===== config.mk =====
export PLATFORM = asap7
export DESIGN_NAME = mmio_gpio
export DESIGN_NICKNAME = d
export VERILOG_FILES = /design/src/rtl/gpio_pkg.sv /design/src/rtl/sw_debounce.sv /design/src/rtl/mmio_gpio.sv
export SDC_FILE = /design/constraint.sdc
export NUM_CORES = 1
export LEC_CHECK = 0
export CAP_MARGIN = 20
export CORE_ASPECT_RATIO = 0.6
export CORE_MARGIN = 0.75
export CORE_UTILIZATION = 50
export CORNER = TC
export CTS_BUF_LIST = BUFx4_ASAP7_75t_R
export DETAILED_ROUTE_END_ITERATION = 6
export DONT_BUFFER_PORTS = 1
export PLACE_DENSITY = 0.67
export SYNTH_ARGS = -nofsm -noshare
export SYNTH_HDL_FRONTEND = slang
export SYNTH_SLANG_ARGS = --single-unit
export TNS_END_PERCENT = 20

===== constraint.sdc =====
# times in ps, capacitances in fF
create_clock -name clock -period 1200 [get_ports clock]
set_clock_uncertainty 15 [all_clocks]
set_input_delay 240 -clock clock [delete_from_list [all_inputs] [get_ports clock]]
set_output_delay 240 -clock clock [all_outputs]
set_load 1 [all_outputs]

===== src/rtl/gpio_pkg.sv =====
// Shared register indices, CTRL bit positions, reset constants and byte-enable
// helpers for the memory-mapped GPIO controller.
package gpio_pkg;

    localparam logic [2:0] GPIO_SW_DATA   = 3'd0;
    localparam logic [2:0] GPIO_SW_EDGE   = 3'd1;
    localparam logic [2:0] GPIO_LED_DATA  = 3'd2;
    localparam logic [2:0] GPIO_BLINK_EN  = 3'd3;
    localparam logic [2:0] GPIO_BLINK_DIV = 3'd4;
    localparam logic [2:0] GPIO_CTRL      = 3'd5;

    localparam int CTRL_IRQ_EN = 0;
    localparam int CTRL_LED_EN = 1;

    localparam logic [1:0]  CTRL_RESET  = 2'b10;
    localparam logic        PHASE_RESET = 1'b1;
    localparam logic [31:0] RDATA_RESET = 32'h0000_0000;

    // Expand the 4-bit byte-enable into a 32-bit bit mask.
    function automatic logic [31:0] byte_mask(input logic [3:0] wmask);
        byte_mask = {{8{wmask[3]}}, {8{wmask[2]}}, {8{wmask[1]}}, {8{wmask[0]}}};
    endfunction

    function automatic logic [31:0] merge_bytes(input logic [31:0] old_val,
                                                input logic [31:0] new_val,
                                                input logic [3:0]  wmask);
        logic [31:0] m;
        m = byte_mask(wmask);
        merge_bytes = (old_val & ~m) | (new_val & m);
    endfunction

endpackage


===== src/rtl/sw_debounce.sv =====
// Switch conditioning: 2-flop synchroniser, free-running sample tick and
// two-consecutive-sample agreement filter. Also flags bits rising this cycle.
module sw_debounce #(
    parameter int WIDTH           = 24,
    parameter int DEBOUNCE_CYCLES = 20000
) (
    input  logic             clock,
    input  logic             reset,
    input  logic [WIDTH-1:0] i_switch,
    output logic [WIDTH-1:0] o_stable,
    output logic [WIDTH-1:0] o_rise
);

    localparam int CW = (DEBOUNCE_CYCLES > 2) ? $clog2(DEBOUNCE_CYCLES) : 1;
    localparam logic [CW-1:0] TICK_LAST = CW'(DEBOUNCE_CYCLES - 1);

    logic [WIDTH-1:0] r_sync1;
    logic [WIDTH-1:0] r_sync2;
    logic [WIDTH-1:0] r_sample;
    logic [WIDTH-1:0] r_stable;
    logic [CW-1:0]    r_tick_cnt;

    logic             w_tick;
    logic [WIDTH-1:0] w_agree;
    logic [WIDTH-1:0] w_stable_nxt;

    // Next stable vector: a bit only moves when this tick's sample matches the last one.
    always_comb begin
        w_tick  = (r_tick_cnt == TICK_LAST);
        w_agree = ~(r_sample ^ r_sync2);
        if (w_tick) begin
            w_stable_nxt = (r_stable & ~w_agree) | (r_sync2 & w_agree);
        end else begin
            w_stable_nxt = r_stable;
        end
    end

    // Synchroniser, tick counter, sample history and stable state.
    always_ff @(posedge clock) begin
        if (reset) begin
            r_sync1    <= '0;
            r_sync2    <= '0;
            r_sample   <= '0;
            r_stable   <= '0;
            r_tick_cnt <= '0;
        end else begin
            r_sync1    <= i_switch;
            r_sync2    <= r_sync1;
            r_tick_cnt <= w_tick ? '0 : (r_tick_cnt + CW'(1));
            r_sample   <= w_tick ? r_sync2 : r_sample;
            r_stable   <= w_stable_nxt;
        end
    end

    assign o_stable = r_stable;
    assign o_rise   = w_stable_nxt & ~r_stable;

endmodule


===== src/rtl/mmio_gpio.sv =====
// Memory-mapped GPIO: debounced switches with sticky rising-edge capture and
// interrupt, plus LEDs with a per-LED blink enable driven by a shared divider.
module mmio_gpio
    import gpio_pkg::*;
#(
    parameter int SW_WIDTH        = 24,
    parameter int LED_WIDTH       = 24,
    parameter int DEBOUNCE_CYCLES = 20000,
    parameter int DIV_WIDTH       = 24
) (
    input  logic                 clock,
    input  logic                 reset,
    input  logic                 io_read,
    input  logic                 io_write,
    input  logic                 io_sel,
    input  logic [2:0]           addr,
    input  logic [31:0]          wdata,
    input  logic [3:0]           wmask,
    output logic [31:0]          rdata,
    output logic                 rvalid,
    input  logic [SW_WIDTH-1:0]  switch_in,
    output logic [LED_WIDTH-1:0] led_out,
    output logic                 irq
);

    logic [SW_WIDTH-1:0]  r_sw_edge;
    logic [LED_WIDTH-1:0] r_led_data;
    logic [LED_WIDTH-1:0] r_blink_en;
    logic [DIV_WIDTH-1:0] r_blink_div;
    logic [DIV_WIDTH-1:0] r_blink_cnt;
    logic                 r_phase;
    logic [1:0]           r_ctrl;
    logic [31:0]          r_rdata;
    logic                 r_rvalid;
    logic [LED_WIDTH-1:0] r_led_out;
    logic                 r_irq;

    logic [SW_WIDTH-1:0]  w_sw_stable;
    logic [SW_WIDTH-1:0]  w_rise;
    logic                 w_wr;
    logic                 w_rd;
    logic                 w_div_wr;
    logic [SW_WIDTH-1:0]  w_edge_clr;
    logic [SW_WIDTH-1:0]  w_edge_nxt;
    logic [LED_WIDTH-1:0] w_led_data_nxt;
    logic [LED_WIDTH-1:0] w_blink_en_nxt;
    logic [DIV_WIDTH-1:0] w_blink_div_nxt;
    logic [DIV_WIDTH-1:0] w_blink_cnt_nxt;
    logic                 w_phase_nxt;
    logic [1:0]           w_ctrl_nxt;
    logic [31:0]          w_rd_mux;
    logic [LED_WIDTH-1:0] w_led_out_nxt;
    logic                 w_irq_nxt;

    sw_debounce #(
        .WIDTH           (SW_WIDTH),
        .DEBOUNCE_CYCLES (DEBOUNCE_CYCLES)
    ) u_sw_debounce (
        .clock    (clock),
        .reset    (reset),
        .i_switch (switch_in),
        .o_stable (w_sw_stable),
        .o_rise   (w_rise)
    );

    // Register writes with byte-enable merge; fields narrower than 32 bits drop upper bits.
    always_comb begin
        w_wr            = io_write & io_sel;
        w_rd            = io_read & io_sel;
        w_div_wr        = 1'b0;
        w_edge_clr      = '0;
        w_led_data_nxt  = r_led_data;
        w_blink_en_nxt  = r_blink_en;
        w_blink_div_nxt = r_blink_div;
        w_ctrl_nxt      = r_ctrl;
        if (w_wr) begin
            case (addr)
                GPIO_SW_EDGE:   w_edge_clr = SW_WIDTH'(byte_mask(wmask) & wdata);
                GPIO_LED_DATA:  w_led_data_nxt = LED_WIDTH'(merge_bytes(32'(r_led_data), wdata, wmask));
                GPIO_BLINK_EN:  w_blink_en_nxt = LED_WIDTH'(merge_bytes(32'(r_blink_en), wdata, wmask));
                GPIO_BLINK_DIV: begin
                    w_blink_div_nxt = DIV_WIDTH'(merge_bytes(32'(r_blink_div), wdata, wmask));
                    w_div_wr        = 1'b1;
                end
                GPIO_CTRL:      w_ctrl_nxt = 2'(merge_bytes(32'(r_ctrl), wdata, wmask));
                default:        w_div_wr = 1'b0;
            endcase
        end else begin
            w_div_wr = 1'b0;
        end
    end

    // Blink divider: a divider write restarts the half-period with the LEDs lit.
    always_comb begin
        if (w_div_wr) begin
            w_blink_cnt_nxt = w_blink_div_nxt;
            w_phase_nxt     = 1'b1;
        end else if (r_blink_div == '0) begin
            w_blink_cnt_nxt = '0;
            w_phase_nxt     = 1'b1;
        end else if (r_blink_cnt == '0) begin
            w_blink_cnt_nxt = r_blink_div;
            w_phase_nxt     = ~r_phase;
        end else begin
            w_blink_cnt_nxt = r_blink_cnt - DIV_WIDTH'(1);
            w_phase_nxt     = r_phase;
        end
    end

    // Edge flags (a new edge beats a same-cycle clear) and outputs from next state.
    always_comb begin
        w_edge_nxt    = (r_sw_edge & ~w_edge_clr) | w_rise;
        w_irq_nxt     = w_ctrl_nxt[CTRL_IRQ_EN] & (|w_edge_nxt);
        if (w_ctrl_nxt[CTRL_LED_EN]) begin
            w_led_out_nxt = w_led_data_nxt & ~(w_blink_en_nxt & {LED_WIDTH{~w_phase_nxt}});
        end else begin
            w_led_out_nxt = '0;
        end
    end

    // Read mux of pre-write register state.
    always_comb begin
        case (addr)
            GPIO_SW_DATA:   w_rd_mux = 32'(w_sw_stable);
            GPIO_SW_EDGE:   w_rd_mux = 32'(r_sw_edge);
            GPIO_LED_DATA:  w_rd_mux = 32'(r_led_data);
            GPIO_BLINK_EN:  w_rd_mux = 32'(r_blink_en);
            GPIO_BLINK_DIV: w_rd_mux = 32'(r_blink_div);
            GPIO_CTRL:      w_rd_mux = {30'd0, r_ctrl};
            default:        w_rd_mux = 32'd0;
        endcase
    end

    // All architectural state and registered outputs.
    always_ff @(posedge clock) begin
        if (reset) begin
            r_sw_edge   <= '0;
            r_led_data  <= '0;
            r_blink_en  <= '0;
            r_blink_div <= '0;
            r_blink_cnt <= '0;
            r_phase     <= PHASE_RESET;
            r_ctrl      <= CTRL_RESET;
            r_rdata     <= RDATA_RESET;
            r_rvalid    <= 1'b0;
            r_led_out   <= '0;
            r_irq       <= 1'b0;
        end else begin
            r_sw_edge   <= w_edge_nxt;
            r_led_data  <= w_led_data_nxt;
            r_blink_en  <= w_blink_en_nxt;
            r_blink_div <= w_blink_div_nxt;
            r_blink_cnt <= w_blink_cnt_nxt;
            r_phase     <= w_phase_nxt;
            r_ctrl      <= w_ctrl_nxt;
            r_rdata     <= w_rd ? w_rd_mux : r_rdata;
            r_rvalid    <= w_rd;
            r_led_out   <= w_led_out_nxt;
            r_irq       <= w_irq_nxt;
        end
    end

    assign rdata   = r_rdata;
    assign rvalid  = r_rvalid;
    assign led_out = r_led_out;
    assign irq     = r_irq;

endmodule


* After elaboration in Yosys (flattened, before gate mapping) *
Cells that the tools add are included.

cells by class
  bitwise logic cells = 30
  multiplexer cells = 20
  equality and inequality tests = 6
  add/subtract/negate cells = 2
  reduce and logical (&&, ||, !) cells = 6

operators with widths
  operator                 number
  $mux W24                 12
  $and A24 B24 Y24         10
  $not A24 Y24             6
  $pmux W24 S6             1
  $or A24 B24 Y24          5
  $logic_not A24 Y1        2
  $reduce_or A24 Y1        1
  $sub A24 B1 Y24 const B  1
  $xor A24 B24 Y24         1
  $add A15 B1 Y15 const B  1
  $eq A15 B15 Y1 const B   1
  $eq A3 B2 Y1 const B     2
  $eq A3 B3 Y1 const B     2
  $mux W1                  5
  $mux W2                  2
  $reduce_or A2 Y1         2
  $and A1 B1 Y1            3
  $eq A3 B1 Y1 const B     1
  $logic_not A3 Y1         1
  $not A1 Y1               3
  $and A2 B2 Y2            1
  $or A2 B2 Y2             1

storage, ports and cells
  flip-flop bits (word level) = 292
  logic and storage cells = 80
  output and inout port bits = 58
  input bits = 68

* Logic depth before layout (Yosys ltp) *
Gate-level depths: netlist of run 1.

  depth after elaboration = 10
  depth in mapped cells = 10
  mapped depth without buffers = 7

* By module *
A second synthesis of run 1 with hierarchy kept.

unflattened totals
  cell total of the unflattened synthesis = 1430
  area, all modules = 194.337 um2

modules (own cells, without submodules)
  module       sequential area each (um2)  instances  area an instance (um2)  cells an instance
  mmio_gpio    50.447                      1          121.641                 924
  sw_debounce  32.368                      1          72.696                  506

* Worst setup path before layout of run 1 *
OpenSTA, ideal clock, no wires.

  path type = input-to-reg
  from = input addr[2]
  to = register r_blink_cnt[8]
  stages on the path = 10
  data arrival time = 514.5 ps
  required time = 1164.7 ps
  path buffers = 3
  path slack = 650.3 ps
  setup time = 20.3 ps
  path through = BUFx2 -> INVx1 -> OR3x1 -> NOR2x1 -> NAND2x1 -> BUFx2 -> NAND2x1 -> OA211x2 -> BUFx2 -> AO22x1

between the ends
  longest elaborated chain between the ends = 4
  elaborated cells between the ends (all ways) = 6
  those cells by class = eq/ne (1); mux (5)

RTL lines
  element                              line              source
  start: declaration                   mmio_gpio.sv:16   input logic [2:0] addr,
  $eq A3 B3 Y1 *                       mmio_gpio.sv:77   case (addr)
  $mux W24 or $mux W1 (tied branches)  mmio_gpio.sv:77
  $mux W24 or $mux W1 (tied branches)  mmio_gpio.sv:76   if (w_wr) begin
  $mux W24 *                           mmio_gpio.sv:95   if (w_div_wr) begin
  end signal: assignment               mmio_gpio.sv:153  r_blink_cnt <= w_blink_cnt_nxt;
  end: declaration                     mmio_gpio.sv:30   logic [DIV_WIDTH-1:0] r_blink_cnt;

Mark *: on every way between the ends. The rest lies on a longest branch, timed or not.
A chain may end at the register's enable or synchronous reset.

* Worst setup path after layout of run 1 *
  from = input addr[2]
  to = register r_blink_cnt[9]

The elaborated chain is that of the path after synthesis.

==> results.sh, run 1 <==
export IMPL_final_setup_tns_ps=0
export IMPL_seq_area_um2=82.8
export IMPL_fillers=1811
export IMPL_wl_m3_um=1770
export IMPL_intPower_w=0.000501
export IMPL_p_sw_share_pct=29.9
export IMPL_root_buffer="BUFx4"
export IMPL_tritoncts="built"
export IMPL_rsz0062_at_grt="no"
export IMPL_regToRegSetupSlack_ps=719
export IMPL_hp_class="register to register"
export IMPL_timing_rr_start="u_sw_debounce.r_tick_cnt[0]"
export IMPL_synth_area_leaders="DFFHQNx1 (45%), NOR2x1 (5.6%), NAND2x1 (4.9%)"
export IMPL_viasPerCell=8.50
export IMPL_grt_overflow_total=0
export IMPL_path_class="input port to register"
export IMPL_arrival_ps=723
export IMPL_cts_buffers=46
export IMPL_clockPowerShare_pct=28.8
export IMPL_rr_worst_depth=7
export IMPL_clk_latency_ps=99
export IMPL_drtIter0Drc=396
export IMPL_htreeDepth=2
export IMPL_powerDensity_mw_per_mm2=3840
export IMPL_yosysSeqAreaShare_pct=45.3
export IMPL_p_switching_w=0.000214
export IMPL_port_buffers=0
export IMPL_maxSlewHeadroom_pct=16.2
export IMPL_power_w=0.000715
export IMPL_ys_warn_count=1
export IMPL_first_pass_iters=4
export IMPL_yosysTopAreaCell="DFFHQNx1"
export IMPL_wl_per_cell_um=2.87
export IMPL_synth_distinct_cells=34
export IMPL_dieArea_um2=427
export IMPL_grt_start_max_net_pins=128
export IMPL_dp_hpwl_um=2650
export IMPL_synthFlopType="DFFHQNx1"
export IMPL_row_count=54
export IMPL_cts_setup_buffers=0
export IMPL_fp_dieH_um=16.3
export IMPL_yosys_area_top_type_share_pct=45.3
export IMPL_post_route_period_util_pct=54.1
export IMPL_status="finished, final reports clean"
export IMPL_path_clk_slew_ps=19
export IMPL_p_seq_share_pct=43.7
export IMPL_cts_resized=0
export IMPL_grt_pass1_wl_um=5990
export IMPL_wl_m4_um=462
export IMPL_period_needed_ps=649
export IMPL_fin_util_pct=51.7
export IMPL_ant_nets=0
export IMPL_hold_start="u_sw_debounce.r_sync1[15]"
export IMPL_netlist_area_um2=183
export IMPL_finalSetupViolCount=0
export IMPL_gp_congestion=0.565
export IMPL_grt_pass1_vias=10577
export IMPL_cp_cell_sequence="INVx1 -> OR3x1 -> NOR2x1 -> NAND2x1 -> NAND2x1 -> OA211x2 -> AO32x1"
export IMPL_hold_viol_final=0
export IMPL_syn_inst=1325
export IMPL_nets=1339
export IMPL_syn_to_final_growth_pct=1.79
export IMPL_cts_hold_buf=0
export IMPL_wl_um=4060
export IMPL_start_util_pct=50.8
export IMPL_die_w_um=26.2
export IMPL_clock_sinks=284
export IMPL_slew_viol_final=0
export IMPL_ys_async_sr_fraction_pct=0
export IMPL_cpMaxStageDelayCell="NOR2x1"
export IMPL_core_area_um2=360
export IMPL_tightest_slew_ps=268
export IMPL_cap_viol_max_count=0
export IMPL_drive_above_1_share_pct=30.5
export IMPL_multi_input_comb_area_um2=86.6
export IMPL_combinationalPowerShare_pct=27.5
export IMPL_timing_rr_end="irq"
export IMPL_vias=12024
export IMPL_ios=126
export IMPL_ys_ff_latch=284
export IMPL_avgSynthCellArea_um2=0.138
export IMPL_cts_buffer_depth=3
export IMPL_timing_fmax_mhz=1540
export IMPL_grt_usage_pct=11.4
export IMPL_leakagePower_nw=170
export IMPL_hold_end="u_sw_debounce.r_sync2[15]"
export IMPL_hold_path_depth=1
export IMPL_path_common_cell="NAND2x1"
export IMPL_crit_required_ps=1274
export IMPL_wl_m2_um=1660
export IMPL_critPathLaunchType="input port"
export IMPL_drc=0
export IMPL_critPathMaxFanout=27
export IMPL_antenna_cells=0
export IMPL_vdd_ir_drop_max_uv=1840
export IMPL_cpPeakStageDelay_ps=137
export IMPL_end_kind="register"
flip-flops by register name (all words and copies together) (netlist names):
signal and cells:
led_out 24, r_blink_cnt 24, u_sw_debounce.r_sync2 24, rvalid 1, u_sw_debounce.r_sync1 24, r_blink_div 24
r_ctrl 2, u_sw_debounce.o_stable 24, r_sw_edge 24, r_led_data 24, r_blink_en 24, irq 1
r_phase 1, rdata 24, u_sw_debounce.r_sample 24, u_sw_debounce.r_tick_cnt 15
metal layers:
metal	share of wire, %	global-route usage [%]	vias up
M1	-	-	4451
M2	41	28.4	6601
M3	44	20.8	808
M4	11	3.91	162
M5	3.8	2.78	2
M6	0	0	0
M7	0	0	-
critical path, delay by kind of cell:
family	cells	cell delay (ps)
AND/OR/NAND/NOR	4	389
AO/OA/AOI/OAI	2	75
buffers and inverters	1	10
cells in the final DEF, fill, tap and decap left out, types with 18 or more instances in the layout:
master / count
DFFHQNx1: 284
NOR2x1: 117
INVx1: 108
NAND2x1: 102
AND2x2: 83
AO21x1: 79
OA211x2: 74
BUFx4: 67
AND3x1: 61
OA21x2: 61
OR3x1: 31
OAI21x1: 28
OA22x2: 23
OA222x2: 22
AOI211x1: 22
XNOR2x2: 18
metrics by stage:
stage	instances	hold WS, ps	instance area, um^2	setup slack, ps
6_report	1415	31.6	186	551
5_1_grt	1415	32.8	186	542
4_1_cts	1415	31.6	186	563
3_5_place_dp	1331	34.1	178	460
3_3_place_gp	1331	34.4	178	466
2_1_floorplan	1332	33.9	183	650
cells in the mapped netlist, drive strengths merged, types with 2 or more instances:
cell    instances
OA22           23
AO32           14
AOI21          10
NAND2         102
INV           109
DFFHQN        284
AO22            2
NOR2          117
AOI211         22
OA211          74
OR4            13
AO21           79
OR3            31
OAI22           2
AND2           83
AND4           12
BUF           114
AND3           61
AND5            8
OR2             7
XNOR2          19
AO31           15
OAI21          28
OA21           61
OA222          22
OR5            10
kinds of logic after synthesis:
family | Yosys count | synth area share, %
simple gates | 444 | 22.1
compound gates | 353 | 23.6
flops | 284 | 45.3
buf+inv | 223 | 7.28
xor+xnor | 20 | 1.76
other cells | 1 | 0.0239
power groups by stage:
stage	clock network [W]	registers, W	logic, W
final	0.000206	0.000312	0.000197
after global routing	0.000218	0.000313	0.000204
after CTS	0.000207	0.000312	0.000196
after detailed placement	0	0.000323	0.000194
after global placement	0	0.000323	0.000193
after floorplan	0	0.000321	0.000190
cell type report:
type | count | area share [%]
clock buffers | 67 | 3.67
clock inverters | 17 | 0.533
inverters | 109 | 2.58
multi-input cells | 817 | 46.6
flip-flops and latches | 284 | 44.5
well taps | 108 | 1.69
tie cells | 8 | 0.188
repair buffers | 5 | 0.266
worst max-delay path by stage:
stage | from | end | slack (ps) | depth (start not counted)
floorplan | addr[2] | r_blink_cnt[8] | 650 | 10
global placement | addr[2] | r_blink_cnt[10] | 466 | 6
detailed placement | addr[2] | r_blink_cnt[10] | 460 | 6
CTS | addr[2] | r_blink_cnt[10] | 563 | 7
global route | addr[2] | r_blink_cnt[10] | 542 | 7
finish | addr[2] | r_blink_cnt[9] | 551 | 7
No activity file was read; power rests on OpenSTA's default activity.
==> run 2, diff against run 1 <==
==> constraint.sdc (replaced) <==
# times in ps, capacitances in fF
create_clock -name clock -period 601 [get_ports clock]
set_clock_uncertainty 15 [all_clocks]
set_input_delay 120.2 -clock clock [delete_from_list [all_inputs] [get_ports clock]]
set_output_delay 120.2 -clock clock [all_outputs]
set_load 1 [all_outputs]
==> run 2 against run 1 <==
Count of clock-buffer cells in the layout is 2 higher. Largest power group unchanged. Die area stayed put. Combinational power is 100% higher.
==> results.sh, run 2 (synthesized netlist as in run 1, its figures left out) <==
export IMPL_cts_setup_buffers=0
export IMPL_clk_latency_ps=99
export IMPL_cts_buffer_depth=3
export IMPL_hold_start="reset"
export IMPL_status="finished, final reports clean"
export IMPL_vdd_ir_drop_max_uv=4610
export IMPL_port_buffers=0
export IMPL_core_area_um2=360
export IMPL_arrival_ps=539
export IMPL_timing_rr_start="u_sw_debounce.r_tick_cnt[0]"
export IMPL_pre_cts_ws_ps=124
export IMPL_hp_class="input port to register"
export IMPL_drc=0
export IMPL_critPathMaxFanout=17
export IMPL_powerDensity_mw_per_mm2=7640
export IMPL_row_count=54
export IMPL_cts_resized=0
export IMPL_leakagePower_nw=171
export IMPL_dpl_cell_count=1338
export IMPL_hold_end="rdata[12]"
export IMPL_vias=11993
export IMPL_die_w_um=26.2
export IMPL_end_kind="register"
export IMPL_path_clk_slew_ps=19
export IMPL_rr_worst_depth=7
export IMPL_maxSlewHeadroom_pct=13.5
export IMPL_slew_viol_final=0
export IMPL_tightest_slew_ps=277
export IMPL_final_common_cell="DFFHQNx1"
export IMPL_ios=126
export IMPL_htreeDepth=2
export IMPL_wl_per_cell_um=2.89
export IMPL_hold_path_depth=1
export IMPL_gp_congestion=0.578
export IMPL_period_needed_ps=471
export IMPL_tritoncts="built"
export IMPL_cts_hold_buf=0
export IMPL_instances_no_fill=1412
export IMPL_syn_to_final_growth_pct=1.87
export IMPL_cap_viol_max_count=0
export IMPL_wl_um=4080
export IMPL_ant_nets=0
export IMPL_drtIter0Drc=286
export IMPL_nets=1346
export IMPL_layout_common_cells="DFFHQNx1 (284), NOR2x1 (117), INVx1 (108), NAND2x1 (102), AND2x2 (83)"
export IMPL_critPathLaunchType="register"
export IMPL_fp_dieH_um=16.3
export IMPL_rsz0062_at_grt="no"
export IMPL_post_route_period_util_pct=78.4
export IMPL_grt_pass1_wl_um=6060
export IMPL_finalSetupViolCount=0
export IMPL_drive_above_1_share_pct=30.3
export IMPL_first_pass_iters=3
export IMPL_start_util_pct=50.8
export IMPL_final_setup_tns_ps=0
export IMPL_fin_util_pct=51.8
export IMPL_grt_pass1_vias=10700
export IMPL_clock_sinks=284
export IMPL_startpoint="u_sw_debounce.r_tick_cnt[0]"
export IMPL_hold_viol_final=0
export IMPL_crit_required_ps=669
export IMPL_grt_usage_pct=11.5
export IMPL_grt_overflow_total=0
export IMPL_timing_fmax_mhz=2120
export IMPL_viasPerCell=8.49
export IMPL_antenna_cells=0
export IMPL_root_buffer="BUFx4"
export IMPL_timing_rr_end="irq"
export IMPL_grt_start_max_net_pins=101
export IMPL_dieArea_um2=427
export IMPL_fin_ws_ps=130
export IMPL_regToRegSetupSlack_ps=130
export IMPL_dp_hpwl_um=2720
export IMPL_cts_buffers=46
export IMPL_path_class="register to register"
## run 2: cell count changes in the layout (fill, tap and decap cells not counted)
cell | previous run | this run
INVx2 | 17 | 4
INVx4 | 0 | 1
BUFx3 | 4 | 11
BUFx4 | 67 | 69
## run 2: report_power, final
part           total (W)  leakage, nW  internal (W)  switching [W]
logic           0.000395         99.6      0.000198       0.000196
clock network   0.000403         8.54      0.000205       0.000197
registers       0.000625         62.7      0.000599      0.0000256
## run 2: routing by layer
| layer | up-vias | wire [um] | GRT usage [%] |
|---|---|---|---|
| M7 | - | 0 | 0 |
| M6 | 0 | 0 | 0 |
| M5 | 4 | 135 | 2.47 |
| M4 | 174 | 459 | 3.92 |
| M3 | 796 | 1800 | 21.1 |
| M2 | 6563 | 1690 | 28.8 |
| M1 | 4456 | - | - |
## run 2: layout make-up
type | count | area, um^2
Clock inverter | 5 | 0.321
Multi-Input combinational cell | 817 | 86.6
Inverter | 109 | 4.80
Timing Repair Buffer | 12 | 1.11
Tap cell | 108 | 3.15
Tie cell | 8 | 0.350
Sequential cell | 284 | 82.8
Clock buffer | 69 | 7.04
Fill cell | 1742 | 174
## run 2: worst max-delay path, cell delays in order, from the launching register on
cell,delay [ps]
DFFHQNx1,69
OR4x1,55
OR5x1,70
OR3x1,109
OR4x1,60
OAI21x1,14
OR5x1,30
OA21x2,22
## run 2: per-stage QoR
step | total power, W | hold slack [ps] | cell area, um^2
4_1_cts | 0.00142 | 5.00 | 186
6_report | 0.00142 | 6.74 | 186
2_1_floorplan | 0.00102 | 33.9 | 183
3_3_place_gp | 0.00103 | 34.2 | 179
5_1_grt | 0.00146 | 0.453 | 186
3_5_place_dp | 0.00103 | 34.4 | 179
## run 2: worst max path at each step
stage                     cells past startpoint             end  slack [ps]
after floorplan                              10  r_blink_cnt[8]         171
after global placement                        8             irq         126
after detailed placement                      8             irq         124
after CTS                                     7             irq         137
after global routing                          7             irq         121
final                                         7             irq         130
==> run 3, diff against run 2 <==
==> constraint.sdc (replaced) <==
# times in ps, capacitances in fF
create_clock -name clock -period 460 [get_ports clock]
set_clock_uncertainty 15 [all_clocks]
set_input_delay 92 -clock clock [delete_from_list [all_inputs] [get_ports clock]]
set_output_delay 92 -clock clock [all_outputs]
set_load 1 [all_outputs]
==> run 3 against run 2 <==
Register-to-register slack got worse by 110 ps. Worst hold slack got worse by 1.3 ps. Maximum frequency increased by 7.9%. Critical endpoint is now r_blink_cnt[5]. Die area is the same. Largest cell class unchanged. Sequential cell count is the same. Core utilization is 2.3 points higher. Clock power rose by 35%. Non-clock buffer count rose by 102. Combinational power rose by 38%.
==> results.sh, run 3 (synthesized netlist as in run 1, its figures left out) <==
export IMPL_hold_viol_final=0
export IMPL_start_util_pct=50.8
export IMPL_wl_um=4380
export IMPL_hold_start="addr[1]"
export IMPL_cts_setup_buffers=0
export IMPL_period_needed_ps=436
export IMPL_ios=126
export IMPL_ant_nets=0
export IMPL_regToRegSetupSlack_ps=24
export IMPL_instances_no_fill=1518
export IMPL_timing_fmax_mhz=2290
export IMPL_post_route_period_util_pct=94.9
export IMPL_cts_buffers=45
export IMPL_multi_input_comb_area_um2=86.6
export IMPL_htreeDepth=2
export IMPL_dpl_cell_count=1348
export IMPL_crit_required_ps=535
export IMPL_fin_hold_ws_ps=5.45
export IMPL_p_sw_share_pct=29.8
export IMPL_vias=12636
export IMPL_grt_overflow_total=0
export IMPL_final_common_cell="DFFHQNx1"
export IMPL_grt_pass1_wl_um=6330
export IMPL_path_clk_slew_ps=20
export IMPL_fillers=1781
export IMPL_core_area_um2=360
export IMPL_row_count=54
export IMPL_timing_rr_end="r_blink_cnt[5]"
export IMPL_intPower_w=0.00134
export IMPL_maxSlewHeadroom_pct=31.4
export IMPL_hold_end="rdata[0]"
export IMPL_dp_hpwl_um=2760
export IMPL_slew_viol_final=0
export IMPL_p_switching_w=0.000567
export IMPL_root_buffer="BUFx4"
export IMPL_cap_viol_max_count=0
export IMPL_gp_congestion=0.587
export IMPL_clk_latency_ps=99
export IMPL_arrival_ps=511
export IMPL_antenna_cells=0
export IMPL_grt_usage_pct=12.1
export IMPL_combinationalPowerShare_pct=28.6
export IMPL_finalSetupViolCount=0
export IMPL_grt_start_max_net_pins=48
export IMPL_rsz0062_at_grt="no"
export IMPL_nets=1447
export IMPL_tightest_slew_ps=220
export IMPL_syn_to_final_growth_pct=6.44
export IMPL_seq_area_um2=82.8
export IMPL_timing_rr_start="r_blink_cnt[0]"
export IMPL_drc=0
export IMPL_hp_class="input port to register"
export IMPL_p_seq_share_pct=42.9
export IMPL_critPathMaxFanout=22
export IMPL_end_kind="register"
export IMPL_powerDensity_mw_per_mm2=9780
export IMPL_layout_common_cells="DFFHQNx1 (284), NOR2x1 (117), INVx1 (108), NAND2x1 (102), BUFx2 (91)"
export IMPL_fp_dieH_um=16.3
export IMPL_power_w=0.00190
export IMPL_clock_sinks=284
export IMPL_hold_path_depth=3
export IMPL_wl_per_cell_um=2.89
export IMPL_vdd_ir_drop_max_uv=5230
export IMPL_die_w_um=26.2
export IMPL_drive_above_1_share_pct=35.5
export IMPL_grt_pass1_vias=11223
export IMPL_critPathLaunchType="register"
export IMPL_port_buffers=0
export IMPL_drtIter0Drc=322
export IMPL_path_class="register to register"
export IMPL_cts_buffer_depth=3
export IMPL_status="finished, final reports clean"
export IMPL_viasPerCell=8.32
export IMPL_final_setup_tns_ps=0
export IMPL_tritoncts="built"
export IMPL_fin_util_pct=54.1
export IMPL_clockPowerShare_pct=28.5
export IMPL_rr_worst_depth=8
export IMPL_dieArea_um2=427
export IMPL_first_pass_iters=4
export IMPL_leakagePower_nw=181
## run 3: worst max-delay path, cell delays in order (launching register included)
cell	delay [ps]
DFFHQNx1	75
AND5x2	54
AND5x2	59
AND5x2	52
AND4x1	41
BUFx3	57
NAND2x1	17
AND3x1	21
AO21x1	22
## run 3: final cells by class
| cell class | instances | share of cell area [%] |
|---|---|---|
| Timing Repair Buffer | 114 | 4.67 |
| Tie cell | 8 | 0.180 |
| Clock inverter | 5 | 0.157 |
| Tap cell | 108 | 1.62 |
| Multi-Input combinational cell | 817 | 44.5 |
| Sequential cell | 284 | 42.6 |
| Clock buffer | 73 | 3.83 |
| Inverter | 109 | 2.46 |
## run 3: routing by layer
layer / vias up / track usage (%) / wire, um
M1: 4663 / - / -
M2: 6915 / 30.4 / 1740
M3: 910 / 22.1 / 1920
M4: 146 / 4.43 / 599
M5: 2 / 2.30 / 122
M6: 0 / 0 / 0
M7: - / 0 / 0
## run 3: stage by stage
step	setup slack (ps)	instance area [um^2]
6_report	23.6	195
5_1_grt	19.1	195
4_1_cts	31.3	193
3_5_place_dp	39.9	180
3_3_place_gp	41.4	180
2_1_floorplan	57.3	183
## run 3: how the worst max path moves through the flow
| stage | to | depth (start not counted) | slack [ps] | startpoint |
|---|---|---|---|---|
| finish | r_blink_cnt[5] | 8 | 24 | r_blink_cnt[0] |
| global route | r_blink_cnt[5] | 8 | 19 | r_blink_cnt[0] |
| CTS | r_blink_cnt[5] | 8 | 31 | r_blink_cnt[0] |
| detailed placement | led_out[11] | 7 | 40 | r_blink_cnt[0] |
| global placement | led_out[11] | 7 | 41 | r_blink_cnt[0] |
| floorplan | led_out[23] | 9 | 57 | r_blink_cnt[0] |
## run 3: power by group through the flow
stage / Clock [W] / Sequential [W] / Combinational (W)
floorplan: 0 / 0.000839 / 0.000495
finish: 0.000543 / 0.000816 / 0.000544
global placement: 0 / 0.000843 / 0.000505
detailed placement: 0 / 0.000843 / 0.000511
CTS: 0.000546 / 0.000816 / 0.000534
global route: 0.000575 / 0.000817 / 0.000559
## run 3: repair_timing
item	in CTS	in global routing
endpoints found under the hold margin	114	17
hold buffers	76	16
endpoints found under the setup margin	0	0
